### src/rtl/essr_clear_ctrl_if.sv
// essr_clear_ctrl_if: lane flag/clear signals and host event channel of the essr clear controller
interface essr_clear_ctrl_if #(
    parameter int N = 4
);
    logic [N-1:0] g;
    logic [N-1:0] gn;
    logic [N-1:0] r;
    logic         evt_valid;
    logic         evt_ready;
    logic [3:0]   evt_lane;
    logic [1:0]   evt_code;
    logic         busy;
    logic [15:0]  err_count;

    modport master (
        input  g, gn, evt_ready,
        output r, evt_valid, evt_lane, evt_code, busy, err_count
    );

    modport slave (
        output g, gn, evt_ready,
        input  r, evt_valid, evt_lane, evt_code, busy, err_count
    );
endinterface

### src/rtl/essr_clear_ctrl.sv
// essr_clear_ctrl: round-robin service of raised essr flags; optional error statistics under ESSR_CLR_STATS_EN
module essr_clear_ctrl #(
    parameter int N       = 4,
    parameter int HOLD    = 2,
    parameter int TIMEOUT = 8
) (
    input  logic clk,
    input  logic rst_n,
    essr_clear_ctrl_if.master bus
);
    localparam int LW = (N > 1) ? $clog2(N) : 1;
    localparam int HW = $clog2(HOLD + 1);
    localparam int TW = $clog2(TIMEOUT + 1);
    localparam logic [N-1:0] ONE = 1;

    typedef enum logic [1:0] {IDLE, PULSE, WAIT, REPORT} state_t;

    state_t        r_state;
    state_t        w_next;
    logic [3:0]    r_lane;
    logic [3:0]    r_last;
    logic [3:0]    w_pick;
    logic          w_found;
    logic          r_conf;
    logic [1:0]    r_code;
    logic [HW-1:0] r_hold;
    logic [TW-1:0] r_wcnt;
    logic          w_idle;
    logic          w_hs;

    assign w_idle = !bus.g[r_lane[LW-1:0]] && bus.gn[r_lane[LW-1:0]];
    assign w_hs   = bus.evt_valid && bus.evt_ready;

    // first raised lane after the last serviced one; lower offsets overwrite higher ones
    always_comb begin
        w_found = 1'b0;
        w_pick  = '0;
        for (int k = N; k >= 1; k--) begin
            if (bus.g[LW'((int'(r_last) + k) % N)]) begin
                w_found = 1'b1;
                w_pick  = 4'((int'(r_last) + k) % N);
            end
        end
    end

    // state register
    always_ff @(posedge clk) begin
        if (!rst_n) r_state <= IDLE;
        else        r_state <= w_next;
    end

    // next-state decision
    always_comb begin
        w_next = r_state;
        case (r_state)
            IDLE:    w_next = w_found ? PULSE : IDLE;
            PULSE:   w_next = (r_hold == HW'(HOLD - 1)) ? WAIT : PULSE;
            WAIT:    w_next = (w_idle || r_wcnt == TW'(TIMEOUT - 1)) ? REPORT : WAIT;
            REPORT:  w_next = w_hs ? IDLE : REPORT;
            default: w_next = IDLE;
        endcase
    end

    // lane capture, hold/wait counters, event code and round-robin pointer
    always_ff @(posedge clk) begin
        if (!rst_n) begin
            r_lane <= '0;
            r_last <= 4'(N - 1);
            r_conf <= 1'b0;
            r_code <= 2'b00;
            r_hold <= '0;
            r_wcnt <= '0;
        end else begin
            case (r_state)
                IDLE: if (w_found) begin
                    r_lane <= w_pick;
                    r_conf <= bus.g[w_pick[LW-1:0]] && bus.gn[w_pick[LW-1:0]];
                    r_hold <= '0;
                    r_wcnt <= '0;
                end
                PULSE: r_hold <= r_hold + 1'b1;
                WAIT: if (w_idle) begin
                    r_code <= r_conf ? 2'b11 : 2'b01;
                end else begin
                    r_wcnt <= r_wcnt + 1'b1;
                    if (r_wcnt == TW'(TIMEOUT - 1)) r_code <= 2'b10;
                end
                REPORT: if (w_hs) r_last <= r_lane;
                default: ;
            endcase
        end
    end

    // outputs decoded from registered state only, so they move on clock edges
    always_comb begin
        bus.r         = (r_state == PULSE) ? (ONE << r_lane) : '0;
        bus.evt_valid = (r_state == REPORT);
        bus.evt_lane  = r_lane;
        bus.evt_code  = r_code;
        bus.busy      = (r_state != IDLE);
    end

`ifdef ESSR_CLR_STATS_EN
    logic [15:0] r_err;

    // saturating count of stuck and conflict events accepted by the host
    always_ff @(posedge clk) begin
        if (!rst_n)                                        r_err <= '0;
        else if (w_hs && r_code[1] && r_err != 16'hFFFF)   r_err <= r_err + 16'd1;
    end

    assign bus.err_count = r_err;
`else
    assign bus.err_count = 16'd0;
`endif
endmodule

### src/flat_wrapper.sv
// flat-port wrapper written by rule: the top's interface ports become plain ports
module essr_clear_ctrl_flat 
#(
    parameter int N       = 4,
    parameter int HOLD    = 2,
    parameter int TIMEOUT = 8
)
  (clk, rst_n, bus_g, bus_gn, bus_evt_ready, bus_r, bus_evt_valid, bus_evt_lane, bus_evt_code, bus_busy, bus_err_count);
  essr_clear_ctrl_if #(.N(N)) bus_i ();
  input  logic clk;
  input  logic rst_n;
  input wire logic [$bits(bus_i.g)-1:0] bus_g;
  input wire logic [$bits(bus_i.gn)-1:0] bus_gn;
  input wire logic [$bits(bus_i.evt_ready)-1:0] bus_evt_ready;
  output wire logic [$bits(bus_i.r)-1:0] bus_r;
  output wire logic [$bits(bus_i.evt_valid)-1:0] bus_evt_valid;
  output wire logic [$bits(bus_i.evt_lane)-1:0] bus_evt_lane;
  output wire logic [$bits(bus_i.evt_code)-1:0] bus_evt_code;
  output wire logic [$bits(bus_i.busy)-1:0] bus_busy;
  output wire logic [$bits(bus_i.err_count)-1:0] bus_err_count;
  assign bus_i.g = bus_g;
  assign bus_i.gn = bus_gn;
  assign bus_i.evt_ready = bus_evt_ready;
  assign bus_r = bus_i.r;
  assign bus_evt_valid = bus_i.evt_valid;
  assign bus_evt_lane = bus_i.evt_lane;
  assign bus_evt_code = bus_i.evt_code;
  assign bus_busy = bus_i.busy;
  assign bus_err_count = bus_i.err_count;
  essr_clear_ctrl #(.N(N), .HOLD(HOLD), .TIMEOUT(TIMEOUT)) u_core (.clk(clk), .rst_n(rst_n), .bus(bus_i));
endmodule
### config.mk
export PLATFORM = asap7
export DESIGN_NAME = essr_clear_ctrl_flat
export DESIGN_NICKNAME = d
export VERILOG_FILES = /design/src/rtl/essr_clear_ctrl_if.sv /design/src/rtl/essr_clear_ctrl.sv /design/src/flat_wrapper.sv
export SDC_FILE = /design/constraint.sdc
export NUM_CORES = 1
export LEC_CHECK = 0
export CAP_MARGIN = 20
export CORE_MARGIN = 2
export CORE_UTILIZATION = 50
export CORNER = BC
export CTS_CLUSTER_SIZE = 12
export DETAILED_ROUTE_END_ITERATION = 10
export DONT_BUFFER_PORTS = 1
export PLACE_DENSITY_LB_ADDON = 0.2
export SYNTH_ARGS = -nofsm -noshare
export SYNTH_HDL_FRONTEND = slang
export SYNTH_SLANG_ARGS = --single-unit
### constraint.sdc
# times in ps, capacitances in fF
create_clock -name clk -period 230 [get_ports clk]
set_input_delay 34.5 -clock clk [delete_from_list [all_inputs] [get_ports clk]]
set_output_delay 34.5 -clock clk [all_outputs]
set_load 1 [all_outputs]
After elaboration in Yosys (flattened, before gate mapping)
Index checks and enable logic that the tools add are counted.
W data, S select, Z words.
{"block": "word_totals", "regBits": 17, "latchBits": 0, "mem_bits_rw": 0, "mem_bits_ro": 0, "input_bits": 11, "out_inout_bits": 28, "word_cells": 92, "memories": 0}
{"block": "classes", "n_addsub": 6, "mul": 0, "n_div": 0, "n_lt_le_gt_ge": 6, "n_eq_ne": 7, "shift": 1, "mux": 42, "bitwise": 4, "reduce_logical": 19}
{"cell": "$mux W4", "n": 7}
{"cell": "$mux W1", "n": 18}
{"cell": "$bmux W1 S2", "n": 8}
{"cell": "$lt A2 B4 Y1 const B", "n": 4}
{"cell": "$mux W2", "n": 6}
{"cell": "$pmux W2 S4", "n": 1}
{"cell": "$pmux W4 S2", "n": 1}
{"cell": "$reduce_and A2 Y1", "n": 4}
{"cell": "$reduce_bool A2 Y1", "n": 4}
{"cell": "$reduce_or A2 Y1", "n": 4}
{"cell": "$add A2 B1 Y2 const B", "n": 3}
{"cell": "$lt A2 B3 Y1 const B", "n": 2}
{"cell": "$add A2 B2 Y2 const B", "n": 2}
{"cell": "$add A4 B1 Y4 const B", "n": 1}
{"cell": "$and A1 B1 Y1 const A", "n": 4}
{"cell": "$eq A2 B1 Y1 const B", "n": 2}
{"cell": "$eq A2 B2 Y1 const B", "n": 2}
{"cell": "$eq A4 B3 Y1 const B", "n": 1}
{"cell": "$pmux W2 S2", "n": 1}
{"cell": "$shl A1 B4 Y4 const A", "n": 1}
{"cell": "$logic_and A1 B1 Y1", "n": 3}
{"cell": "$reduce_and A3 Y1", "n": 1}
{"cell": "$logic_not A2 Y1", "n": 1}
{"cell": "$ne A2 B1 Y1 const B", "n": 1}
{"cell": "other kinds (3)", "n": 3}

Longest topological paths before layout
Gate-level depths: netlist of the first run.
{"block": "depth", "word_depth": 11, "mapped_depth": 6, "depth_no_buf": 5}

Worst setup path before layout of the first run
Ideal clock, no wire load.
{"block": "synth_path", "path_type": "input to register", "start": "input bus_g[1]", "end": "register u_core.r_wcnt[1]", "setup_time_ps": 15.0, "arrival_ps": 170.8, "required_ps": 215.0, "path_slack_ps": 44.2, "cell_stages": 6, "path_buffers": 1, "path_cell_list": "BUFx6f -> OR4x2 -> NAND3x2 -> AND3x1 -> AND5x1 -> AO21x2"}
{"block": "synth_between", "elab_chain_len": 9, "elab_cells_between_ends": 23, "classes_between": "2 x eq/ne; 18 x mux; 3 x reduce/logical"}
{"element": "start: declaration", "line": "flat_wrapper.sv:12", "text": "input wire logic [$bits(bus_i.g)-1:0] bus_g;"}
{"element": "$bmux W1 S2", "line": "essr_clear_ctrl.sv:39", "text": "if (bus.g[LW'((int'(r_last) + k) % N)]) begin"}
{"element": "$mux W1 (not written as such) (2 in series)", "line": "essr_clear_ctrl.sv:39"}
{"element": "$mux W1 (4 in series)", "line": "essr_clear_ctrl.sv:39"}
{"element": "$ne A2 B1 Y1 (no line)"}
{"element": "$reduce_and A3 Y1 (no line) *"}
{"element": "end signal: assignment", "line": "essr_clear_ctrl.sv:85", "text": "r_wcnt <= r_wcnt + 1'b1;"}
{"element": "end: declaration", "line": "essr_clear_ctrl.sv:27", "text": "logic [TW-1:0] r_wcnt;"}
Every way passes the cells marked *; elsewhere a longest branch is shown, timed or not. The select of a mux whose other input is x is not followed.
A chain may end at the register's enable or synchronous reset.

Final worst setup path of the first run
{"block": "layout_path", "start": "register u_core.r_state[0]", "end": "output bus_r[2]"}
{"block": "layout_between", "elab_chain_len": 2}
{"element": "start: declaration", "line": "essr_clear_ctrl.sv:18", "text": "state_t r_state;"}
{"element": "start signal: assignment", "line": "essr_clear_ctrl.sv:49", "text": "else r_state <= w_next;"}
{"element": "$eq A2 B1 Y1", "line": "essr_clear_ctrl.sv:96", "text": "bus.r = (r_state == PULSE) ? (ONE << r_lane) : '0;"}
{"element": "$mux W4", "line": "essr_clear_ctrl.sv:96"}
{"element": "end: declaration", "line": "flat_wrapper.sv:15", "text": "output wire logic [$bits(bus_i.r)-1:0] bus_r;"}
Every way passes these cells.

==> impl_metrics.env, run 1 <==
export IMPL_synthSimpleGateAreaFrac_pct=31.67
export IMPL_vias=1423
export IMPL_place_congestion=0.5233
export IMPL_first_global_vias=1315
export IMPL_fin_nets=182
export IMPL_slowest_stage="DFFHQNx1"
export IMPL_grt_remaining_overflow=0
export IMPL_cts_tree="built"
export IMPL_post_route_drc_count=0
export IMPL_die_w_um=10.12
export IMPL_syn_area_per_cell_um2=0.1089
export IMPL_cts_resized=0
export IMPL_arrival_ps=181
export IMPL_leakage_nw=11.02
export IMPL_synth_cell_type_count=30
export IMPL_synth_compound_area_share_pct=28.48
export IMPL_cp_max_fo=12
export IMPL_htree_num_levels=1
export IMPL_synth_comb_area_leader="simple AND/OR/NAND/NOR gates"
export IMPL_cp_data_required_time_ps=196
export IMPL_drv_cap=0
export IMPL_worst_slew_pin_slew_ps=89.77
export IMPL_clockRootBuffer="BUFx2"
export IMPL_clk_latency_ps=32
export IMPL_wire_per_inst_um=1.832
export IMPL_min_period_over_period_pct=93.81
export IMPL_cts_made_buffers=3
export IMPL_cts_sinks=15
export IMPL_final_min_clock_period_ps=215.8
export IMPL_clk_pin_slew_ps=21
export IMPL_yosys_area_top_type="DFFHQNx1"
export IMPL_hpwl_um=322.2
export IMPL_grt_setup_unrepaired="no"
export IMPL_fin_tns_setup_ps=0
export IMPL_n_antenna_cell=0
export IMPL_worstSetupPathType="flip-flop to primary output"
export IMPL_rows=22
export IMPL_stdcell_area_um2=19.32
export IMPL_via_per_inst=6.650
export IMPL_irDropWorstVdd_v=0.003409
export IMPL_p_per_area_nw_per_um2=12900
export IMPL_synthTopCellsByArea="DFFHQNx1 23%, BUFx2 9.3%, AND3x1 8.4%, INVx1 5.8%, OA21x2 4.9%"
export IMPL_report_final_slew_viol_count=0
export IMPL_hold_viol=0
export IMPL_r2r_cells=4
export IMPL_setup_viol=0
export IMPL_r2r_start="u_core.r_state[0]"
export IMPL_max_stage_delay_ps=74
export IMPL_drive_gt1_share_pct=23.53
export IMPL_ant_nets=0
export IMPL_ys_warn_count=1
export IMPL_synth_fa_ha_area_share_pct=0
export IMPL_min_to="u_core.r_hold[1]"
export IMPL_synth_seq_cells=15
export IMPL_pin_count=39
export IMPL_holdPathStages=1
export IMPL_synth_top_cell_area_share_pct=23.35
export IMPL_fin_worst_skew_ps=2.425
export IMPL_slew_headroom_pct=71.95
export IMPL_clk_path_buf_depth=2
export IMPL_synth_xor_area_share_pct=0
export IMPL_dieArea_um2=102.4
export IMPL_finalCoreUtilization_pct=53.77
export IMPL_total_power_uw=249.3
export IMPL_postPlaceCellArea_um2=18.95
export IMPL_status="finished, final reports clean"
export IMPL_grtUsageTotal_pct=4.635
export IMPL_firstDrtPassIters=3
export IMPL_core_region_area_um2=35.93
export IMPL_min_from="rst_n"
export IMPL_path_cells="INVx1 -> AND2x2 -> AND3x1"
export IMPL_r2r_end="u_core.r_wcnt[1]"
export IMPL_dp_slack_ps=47.95
export IMPL_areaGrowthSynthToFinish_pct=3.114
export IMPL_wirelength_um=392
export IMPL_grt_max_degree=18
export IMPL_start_kind="flip-flop"
export IMPL_ff2ff_setup_slack_ps=49
export IMPL_ys_seq_area_share_pct=23.35
export IMPL_grt_pass1_wl_um=624
export IMPL_end_kind="primary output"
export IMPL_clock_fmax_mhz=4635
export IMPL_io_buffers=0
export IMPL_hp_class="primary input to flip-flop"
export IMPL_setup_ws_ps=14.25
export IMPL_die_height_um=10.12
export IMPL_initial_core_util_pct=52.15
export IMPL_dr_first_iter_drc_count=53
export IMPL_syn_inst=172
export IMPL_netlist_area_um2=18.74
routing by layer:
metal / wire (um) / track usage [%]
M3: 188 / 9.479
M7: 0 / 0
M5: 22 / 1.036
M2: 133 / 8.925
M4: 47 / 3.060
M6: 0 / 0
cells in the final DEF, fill, tap and decap left out:
cell type and instances:
OR3x1 7, NOR3x1 2, OAI22x1 1, NAND3x2 1, AND5x1 2, BUFx3 1
INVx2 1, INVx1 25, AO21x2 1, AND3x1 18, OAI21x1 2, AOI221x1 1
AO221x1 3, NOR2x1 4, OR4x2 1, AO21x1 8, OR4x1 5, AOI21x1 4
OA211x2 5, OR2x2 4, AO32x1 3, OA31x2 2, OA21x2 9, TIELOx1 18
NAND2x1 9, AOI211x1 3, AO211x2 1, BUFx2 5, DFFHQNx1 15, AND2x2 9
cells in the mapped netlist (all sizes together):
| cell | count |
|---|---|
| AOI21 | 4 |
| OAI21 | 2 |
| OAI22 | 1 |
| AND2 | 9 |
| DFFHQN | 15 |
| OA31 | 2 |
| OR2 | 4 |
| AND3 | 18 |
| OA21 | 9 |
| AOI221 | 1 |
| AO211 | 1 |
| OA211 | 5 |
| BUF | 25 |
| AND5 | 2 |
| NAND2 | 9 |
| OR4 | 6 |
| NAND3 | 1 |
| AOI211 | 3 |
| INV | 26 |
| TIELO | 1 |
| NOR2 | 4 |
| AO21 | 9 |
| OR3 | 7 |
| NOR3 | 2 |
| AO221 | 3 |
| AO32 | 3 |
kinds of logic after synthesis:
family	after synthesis
compound gates	43
buf+inv	51
other cells	1
simple gates	62
flops	15
timing repair:
item	CTS	global route
hold buffers	0	1
hold endpoints to repair	0	2
endpoints found under the setup margin	0	0
setup buffers	0	0
metrics by stage:
step	cells	hold slack, ps
final	214	4.319
after global routing	214	2.037
after CTS	213	0.3220
after detailed placement	209	37.32
after global placement	209	37.33
after floorplan	189	42.89
flip-flops by register name, summed over array words and instances, names as in the netlist:
signal	flops
u_core.bus.evt_lane	2
u_core.r_conf	1
u_core.r_hold	2
u_core.r_wcnt	4
u_core.bus.evt_code	2
u_core.r_last	2
u_core.r_state	2
worst max-delay path: cells and delay by family (launching register included):
| family | cells | cell delay [ps] |
|---|---|---|
| buffers and inverters | 1 | 31 |
| DFF | 1 | 74 |
| and+or+nand+nor | 2 | 43 |
cell type report:
class	instances	area, um2
Clock buffer	4	0.2916
Sequential cell	15	4.374
Inverter	26	1.152
Multi-Input combinational cell	105	11.27
Tap cell	44	1.283
Fill cell	214	16.61
Timing Repair Buffer	2	0.1604
Tie cell	18	0.7873
how the worst max path moves through the flow:
stage / from / endpoint / slack (ps) / cells past startpoint
floorplan: bus_g[1] / u_core.r_wcnt[1] / 44 / 6
global placement: u_core.bus.evt_lane[0] / u_core.bus.evt_code[1] / 50 / 5
detailed placement: u_core.bus.evt_lane[0] / u_core.bus.evt_code[1] / 48 / 5
CTS: u_core.r_state[0] / bus_r[1] / 13 / 3
global route: u_core.r_state[0] / bus_r[1] / 6 / 3
finish: u_core.r_state[0] / bus_r[2] / 14 / 3
power by group:
| group | total, mW | internal (mW) | switching (mW) | leakage [nW] |
|---|---|---|---|---|
| Sequential | 0.119 | 0.107 | 0.0121 | 2.37 |
| Combinational | 0.0741 | 0.0324 | 0.0416 | 8.48 |
| Clock | 0.0558 | 0.0232 | 0.0326 | 0.174 |
No activity file was read; power rests on OpenSTA's default activity.
==> run 2: changes to the inputs <==
Settings changed: CTS_BUF_LIST set to BUFx4_ASAP7_75t_R BUFx8_ASAP7_75t_R.
==> run 2 against run 1 <==
Net effect:
- highest routed layer unchanged
- global-route usage about the same
- design area increased by 0.60%
- combinational power about the same
- critical endpoint unchanged
- critical path depth unchanged
- count of clock-buffer cells in the layout unchanged
- hold slack got worse by 1.0 ps
- via count decreased by 1.5%
- flip-flop and latch count unchanged
- non-clock buffer count unchanged
==> impl_metrics.env, run 2 (same netlist as run 1, synthesis figures left out) <==
export IMPL_cts_tree="built"
export IMPL_holdPathStages=1
export IMPL_wirelength_um=390
export IMPL_hold_viol=0
export IMPL_path_cells="INVx1 -> AND2x2 -> AND3x1"
export IMPL_firstDrtPassIters=2
export IMPL_most_common_layout_cells="25 x INVx1, 18 x AND3x1, 18 x TIELOx1"
export IMPL_fillCellCount=221
export IMPL_max_stage_delay_ps=72
export IMPL_dieArea_um2=102.4
export IMPL_initial_core_util_pct=52.15
export IMPL_die_w_um=10.12
export IMPL_grt_pass1_wl_um=628
export IMPL_dr_first_iter_drc_count=58
export IMPL_clock_fmax_mhz=4562
export IMPL_ant_nets=0
export IMPL_n_antenna_cell=0
export IMPL_slowest_stage="DFFHQNx1"
export IMPL_clockRootBuffer="BUFx4"
export IMPL_io_buffers=0
export IMPL_largest_register="u_core.r_wcnt"
export IMPL_via_per_inst=6.551
export IMPL_fin_worst_skew_ps=1.941
export IMPL_post_route_drc_count=0
export IMPL_regArea_um2=4.374
export IMPL_drive_gt1_share_pct=23.53
export IMPL_cts_made_buffers=3
export IMPL_cts_resized=0
export IMPL_cp_max_fo=12
export IMPL_p_per_area_nw_per_um2=13800
export IMPL_clk_latency_ps=38
export IMPL_clk_pin_slew_ps=14
export IMPL_p_seq_share_pct=44.7
export IMPL_grt_max_degree=16
export IMPL_multi_input_area_um2=11.27
export IMPL_leakage_nw=11.15
export IMPL_power_switching_uw=86.41
export IMPL_core_region_area_um2=35.93
export IMPL_worstSetupPathType="flip-flop to primary output"
export IMPL_cp_data_required_time_ps=196
export IMPL_cpLargestDelayFamily="flip-flops"
export IMPL_pwr_share_clk_pct=27.7
export IMPL_htree_num_levels=1
export IMPL_wire_per_inst_um=1.822
export IMPL_die_height_um=10.12
export IMPL_setup_viol=0
export IMPL_arrival_ps=185
export IMPL_hpwl_um=322.2
export IMPL_cts_setup_buffers=0
export IMPL_grtUsageTotal_pct=4.683
export IMPL_start_kind="flip-flop"
export IMPL_p_sw_share_pct=32.22
export IMPL_worst_slew_pin_slew_ps=89.70
export IMPL_fin_nets=182
export IMPL_cp_num_buf_inv=1
export IMPL_pwr_share_comb_pct=27.6
export IMPL_hp_class="primary input to flip-flop"
export IMPL_pin_count=39
export IMPL_irDropWorstVdd_v=0.003718
export IMPL_final_common_cell="INVx1"
export IMPL_clk_path_buf_depth=2
export IMPL_final_min_clock_period_ps=219.2
export IMPL_report_final_slew_viol_count=0
export IMPL_slew_headroom_pct=71.97
export IMPL_largest_register_ffs=4
export IMPL_hold_slack_ps=3.283
export IMPL_place_congestion=0.5233
export IMPL_grt_remaining_overflow=0
export IMPL_p_int_uw=181.8
export IMPL_rows=22
export IMPL_cp_depth=3
export IMPL_grt_setup_unrepaired="no"
export IMPL_hold_buffers=1
export IMPL_end_kind="primary output"
export IMPL_status="finished, final reports clean"
export IMPL_cts_sinks=15
export IMPL_drv_cap=0
export IMPL_fin_tns_setup_ps=0
export IMPL_first_global_vias=1331
export IMPL_min_period_over_period_pct=95.32
export IMPL_areaGrowthSynthToFinish_pct=3.737
export IMPL_vias=1402
export IMPL_r2r_cells=4
[run 2: changes by cell type in the layout (fill, tap and decap cells not counted)]
cell   delta
BUFx2     -4
BUFx4     +4
[run 2: per-layer routing]
metal / wire [um] / up-vias / GRT usage, %
M6: 0 / 0 / 0
M7: 0 / - / 0
M5: 23 / 0 / 1.036
M2: 133 / 730 / 9.100
M4: 48 / 25 / 3.100
M3: 185 / 92 / 9.509
M1: - / 555 / -
[run 2: stage by stage]
stage                     std cells  setup WS (ps)  power [mW]  instance area (um2)  utilization (%)
final                           214          10.78      0.2682                19.44            54.10
after global routing            214          3.423      0.2766                19.44            54.10
after CTS                       214          10.15      0.2686                19.44            54.10
after detailed placement        209          47.95      0.1962                18.95            52.76
after global placement          209          49.93      0.1953                18.95            52.76
after floorplan                 189          44.15      0.2001                19.48                -
[run 2: worst paths after layout]
path                           from                to  slack (ps)
hold reg to reg    u_core.r_wcnt[3]  u_core.r_wcnt[3]          48
setup reg to reg  u_core.r_state[0]  u_core.r_wcnt[1]          51
setup / recovery  u_core.r_state[0]          bus_r[2]          11
hold / removal                rst_n  u_core.r_wcnt[3]           3
[run 2: power groups by stage]
stage | Combinational, mW | Clock, mW | Sequential, mW
3_5_place_dp | 0.0730 | 0 | 0.123
2_1_floorplan | 0.0852 | 0 | 0.115
3_3_place_gp | 0.0725 | 0 | 0.123
4_1_cts | 0.0738 | 0.0748 | 0.120
5_1_grt | 0.0782 | 0.0778 | 0.121
6_report | 0.0740 | 0.0743 | 0.120
[run 2: final cells by class]
| cell class | count | share of cell area [%] |
|---|---|---|
| multi-input cells | 105 | 57.99 |
| flip-flops and latches | 15 | 22.51 |
| well taps | 44 | 6.602 |
| inverters | 26 | 5.926 |
| tie cells | 18 | 4.051 |
| clock buffers | 4 | 2.101 |
| repair buffers | 2 | 0.8252 |
==> run 3: changes to the inputs <==
Settings changed: CORE_MARGIN 2 to 0.5, SETUP_SLACK_MARGIN set to 30.0.
Clock period 230 ps to 200 ps, I/O delays scaled along.
==> run 3 against run 2 <==
Net effect:
- clock power rose by 3.5%
- total power rose by 22%
- design area rose by 9.8%
- sequential share of layout area fell by 1.9 points
- critical path depth did not move
- critical path type unchanged
- critical endpoint is now bus_r[3]
- highest routed layer unchanged
==> impl_metrics.env, run 3 (same netlist as run 1, synthesis figures left out) <==
export IMPL_n_antenna_cell=0
export IMPL_max_stage_delay_ps=44
export IMPL_fin_nets=201
export IMPL_areaGrowthSynthToFinish_pct=13.85
export IMPL_wire_per_inst_um=1.575
export IMPL_cts_tree="built"
export IMPL_worst_slew_pin_slew_ps=40.87
export IMPL_dieArea_um2=50.71
export IMPL_drive_gt1_share_pct=33.33
export IMPL_first_global_vias=1382
export IMPL_final_common_cell="INVx1"
export IMPL_fin_tns_setup_ps=0
export IMPL_cp_data_required_time_ps=170
export IMPL_finalCoreUtilization_pct=59.38
export IMPL_grtUsageTotal_pct=9.110
export IMPL_core_region_area_um2=35.93
export IMPL_clk_path_buf_depth=2
export IMPL_postPlaceCellArea_um2=19.22
export IMPL_wirelength_um=367
export IMPL_end_kind="primary output"
export IMPL_clock_fmax_mhz=5955
export IMPL_htree_num_levels=1
export IMPL_via_per_inst=6.614
export IMPL_grt_pass1_wl_um=581
export IMPL_setup_viol=0
export IMPL_post_route_drc_count=0
export IMPL_status="finished, final reports clean"
export IMPL_slowest_stage="DFFHQNx1"
export IMPL_largest_register="u_core.r_wcnt"
export IMPL_p_sw_share_pct=32.81
export IMPL_fin_worst_skew_ps=2.053
export IMPL_hold_slack_ps=4.706
export IMPL_hold_viol=0
export IMPL_vias=1541
export IMPL_stdcell_area_um2=21.33
export IMPL_dp_cells=212
export IMPL_clk_pin_slew_ps=15
export IMPL_drv_cap=0
export IMPL_path_cells="BUFx3 -> OR4x1 -> INVx1"
export IMPL_start_kind="flip-flop"
export IMPL_multi_input_area_um2=11.33
export IMPL_hpwl_um=270.9
export IMPL_p_per_area_nw_per_um2=15350
export IMPL_firstDrtPassIters=3
export IMPL_irDropWorstVdd_v=0.003047
export IMPL_die_height_um=7.121
export IMPL_clk_latency_ps=38
export IMPL_die_w_um=7.121
export IMPL_rows=22
export IMPL_pwr_share_comb_pct=36.1
export IMPL_io_buffers=0
export IMPL_cts_sinks=15
export IMPL_pwr_share_clk_pct=23.5
export IMPL_initial_core_util_pct=52.15
export IMPL_place_congestion=0.4963
export IMPL_grt_remaining_overflow=0
export IMPL_regArea_um2=4.403
export IMPL_grt_max_degree=15
export IMPL_ant_nets=0
export IMPL_cts_made_buffers=3
export IMPL_setup_ws_ps=32.08
export IMPL_dp_slack_ps=27.99
export IMPL_cp_max_fo=5
export IMPL_most_common_layout_cells="23 x INVx1, 18 x AND3x1, 18 x TIELOx1"
export IMPL_fin_cells=233
export IMPL_p_int_uw=219.9
export IMPL_fillCellCount=193
export IMPL_min_period_over_period_pct=83.96
export IMPL_clockRootBuffer="BUFx4"
export IMPL_total_power_uw=327.3
export IMPL_final_min_clock_period_ps=167.9
export IMPL_report_final_slew_viol_count=0
export IMPL_power_switching_uw=107.4
export IMPL_slew_headroom_pct=87.23
export IMPL_grt_setup_unrepaired="yes"
export IMPL_p_seq_share_pct=40.4
export IMPL_largest_register_ffs=4
export IMPL_arrival_ps=138
export IMPL_dr_first_iter_drc_count=31
export IMPL_pin_count=39
export IMPL_leakage_nw=13.40
export IMPL_hp_class="primary input to flip-flop"
export IMPL_worstSetupPathType="flip-flop to primary output"
## run 3: changes by cell type in the layout (fill, tap and decap cells not counted), sizes merged
cell	delta
BUF	+18
INV	+1
## run 3: worst max-delay path: cells and delay by family, from the launching register on
kind                   cells  cell delay [ps]
and+or+nand+nor            1               27
DFF                        1               44
buffers and inverters      2               29
## run 3: area by class of cell
cell class              instances  area share, %
flip-flops and latches         15          20.64
clock inverters                 1         0.2734
multi-input cells             105          53.11
inverters                      26          5.537
repair buffers                 21          9.296
tie cells                      18          3.691
well taps                      44          6.015
clock buffers                   3          1.435
## run 3: power by group through the flow
| stage | sequential (mW) | combinational, mW | clock, mW |
|---|---|---|---|
| after global routing | 0.133 | 0.123 | 0.0808 |
| after CTS | 0.133 | 0.100 | 0.0777 |
| after floorplan | 0.132 | 0.0989 | 0 |
| after global placement | 0.138 | 0.0897 | 0 |
| final | 0.132 | 0.118 | 0.0769 |
| after detailed placement | 0.138 | 0.0904 | 0 |
## run 3: repair_timing
action / CTS / global route
hold buffers: 2 / 0
resized for setup: 6 / 2
setup endpoints to repair: 5 / 5
setup buffers: 3 / 12
endpoints found under the hold margin: 5 / 0
## run 3: worst paths after layout
path	start	to	slack, ps	depth (start not counted)
worst max register to register	u_core.r_last[1]	u_core.r_conf	34	5
worst min-delay path	rst_n	u_core.bus.evt_code[1]	5	1
worst max-delay path	u_core.bus.evt_lane[0]	bus_r[3]	32	3
worst min register to register	u_core.r_wcnt[3]	u_core.r_wcnt[3]	47	2
## run 3: routing by layer
| layer | routed length [um] | global-route usage (%) | vias up |
|---|---|---|---|
| M1 | - | - | 593 |
| M2 | 141 | 20.70 | 801 |
| M3 | 175 | 18.02 | 118 |
| M4 | 31 | 2.024 | 29 |
| M5 | 19 | 3.587 | 0 |
| M6 | 0 | 0 | 0 |
| M7 | 0 | 0 | - |
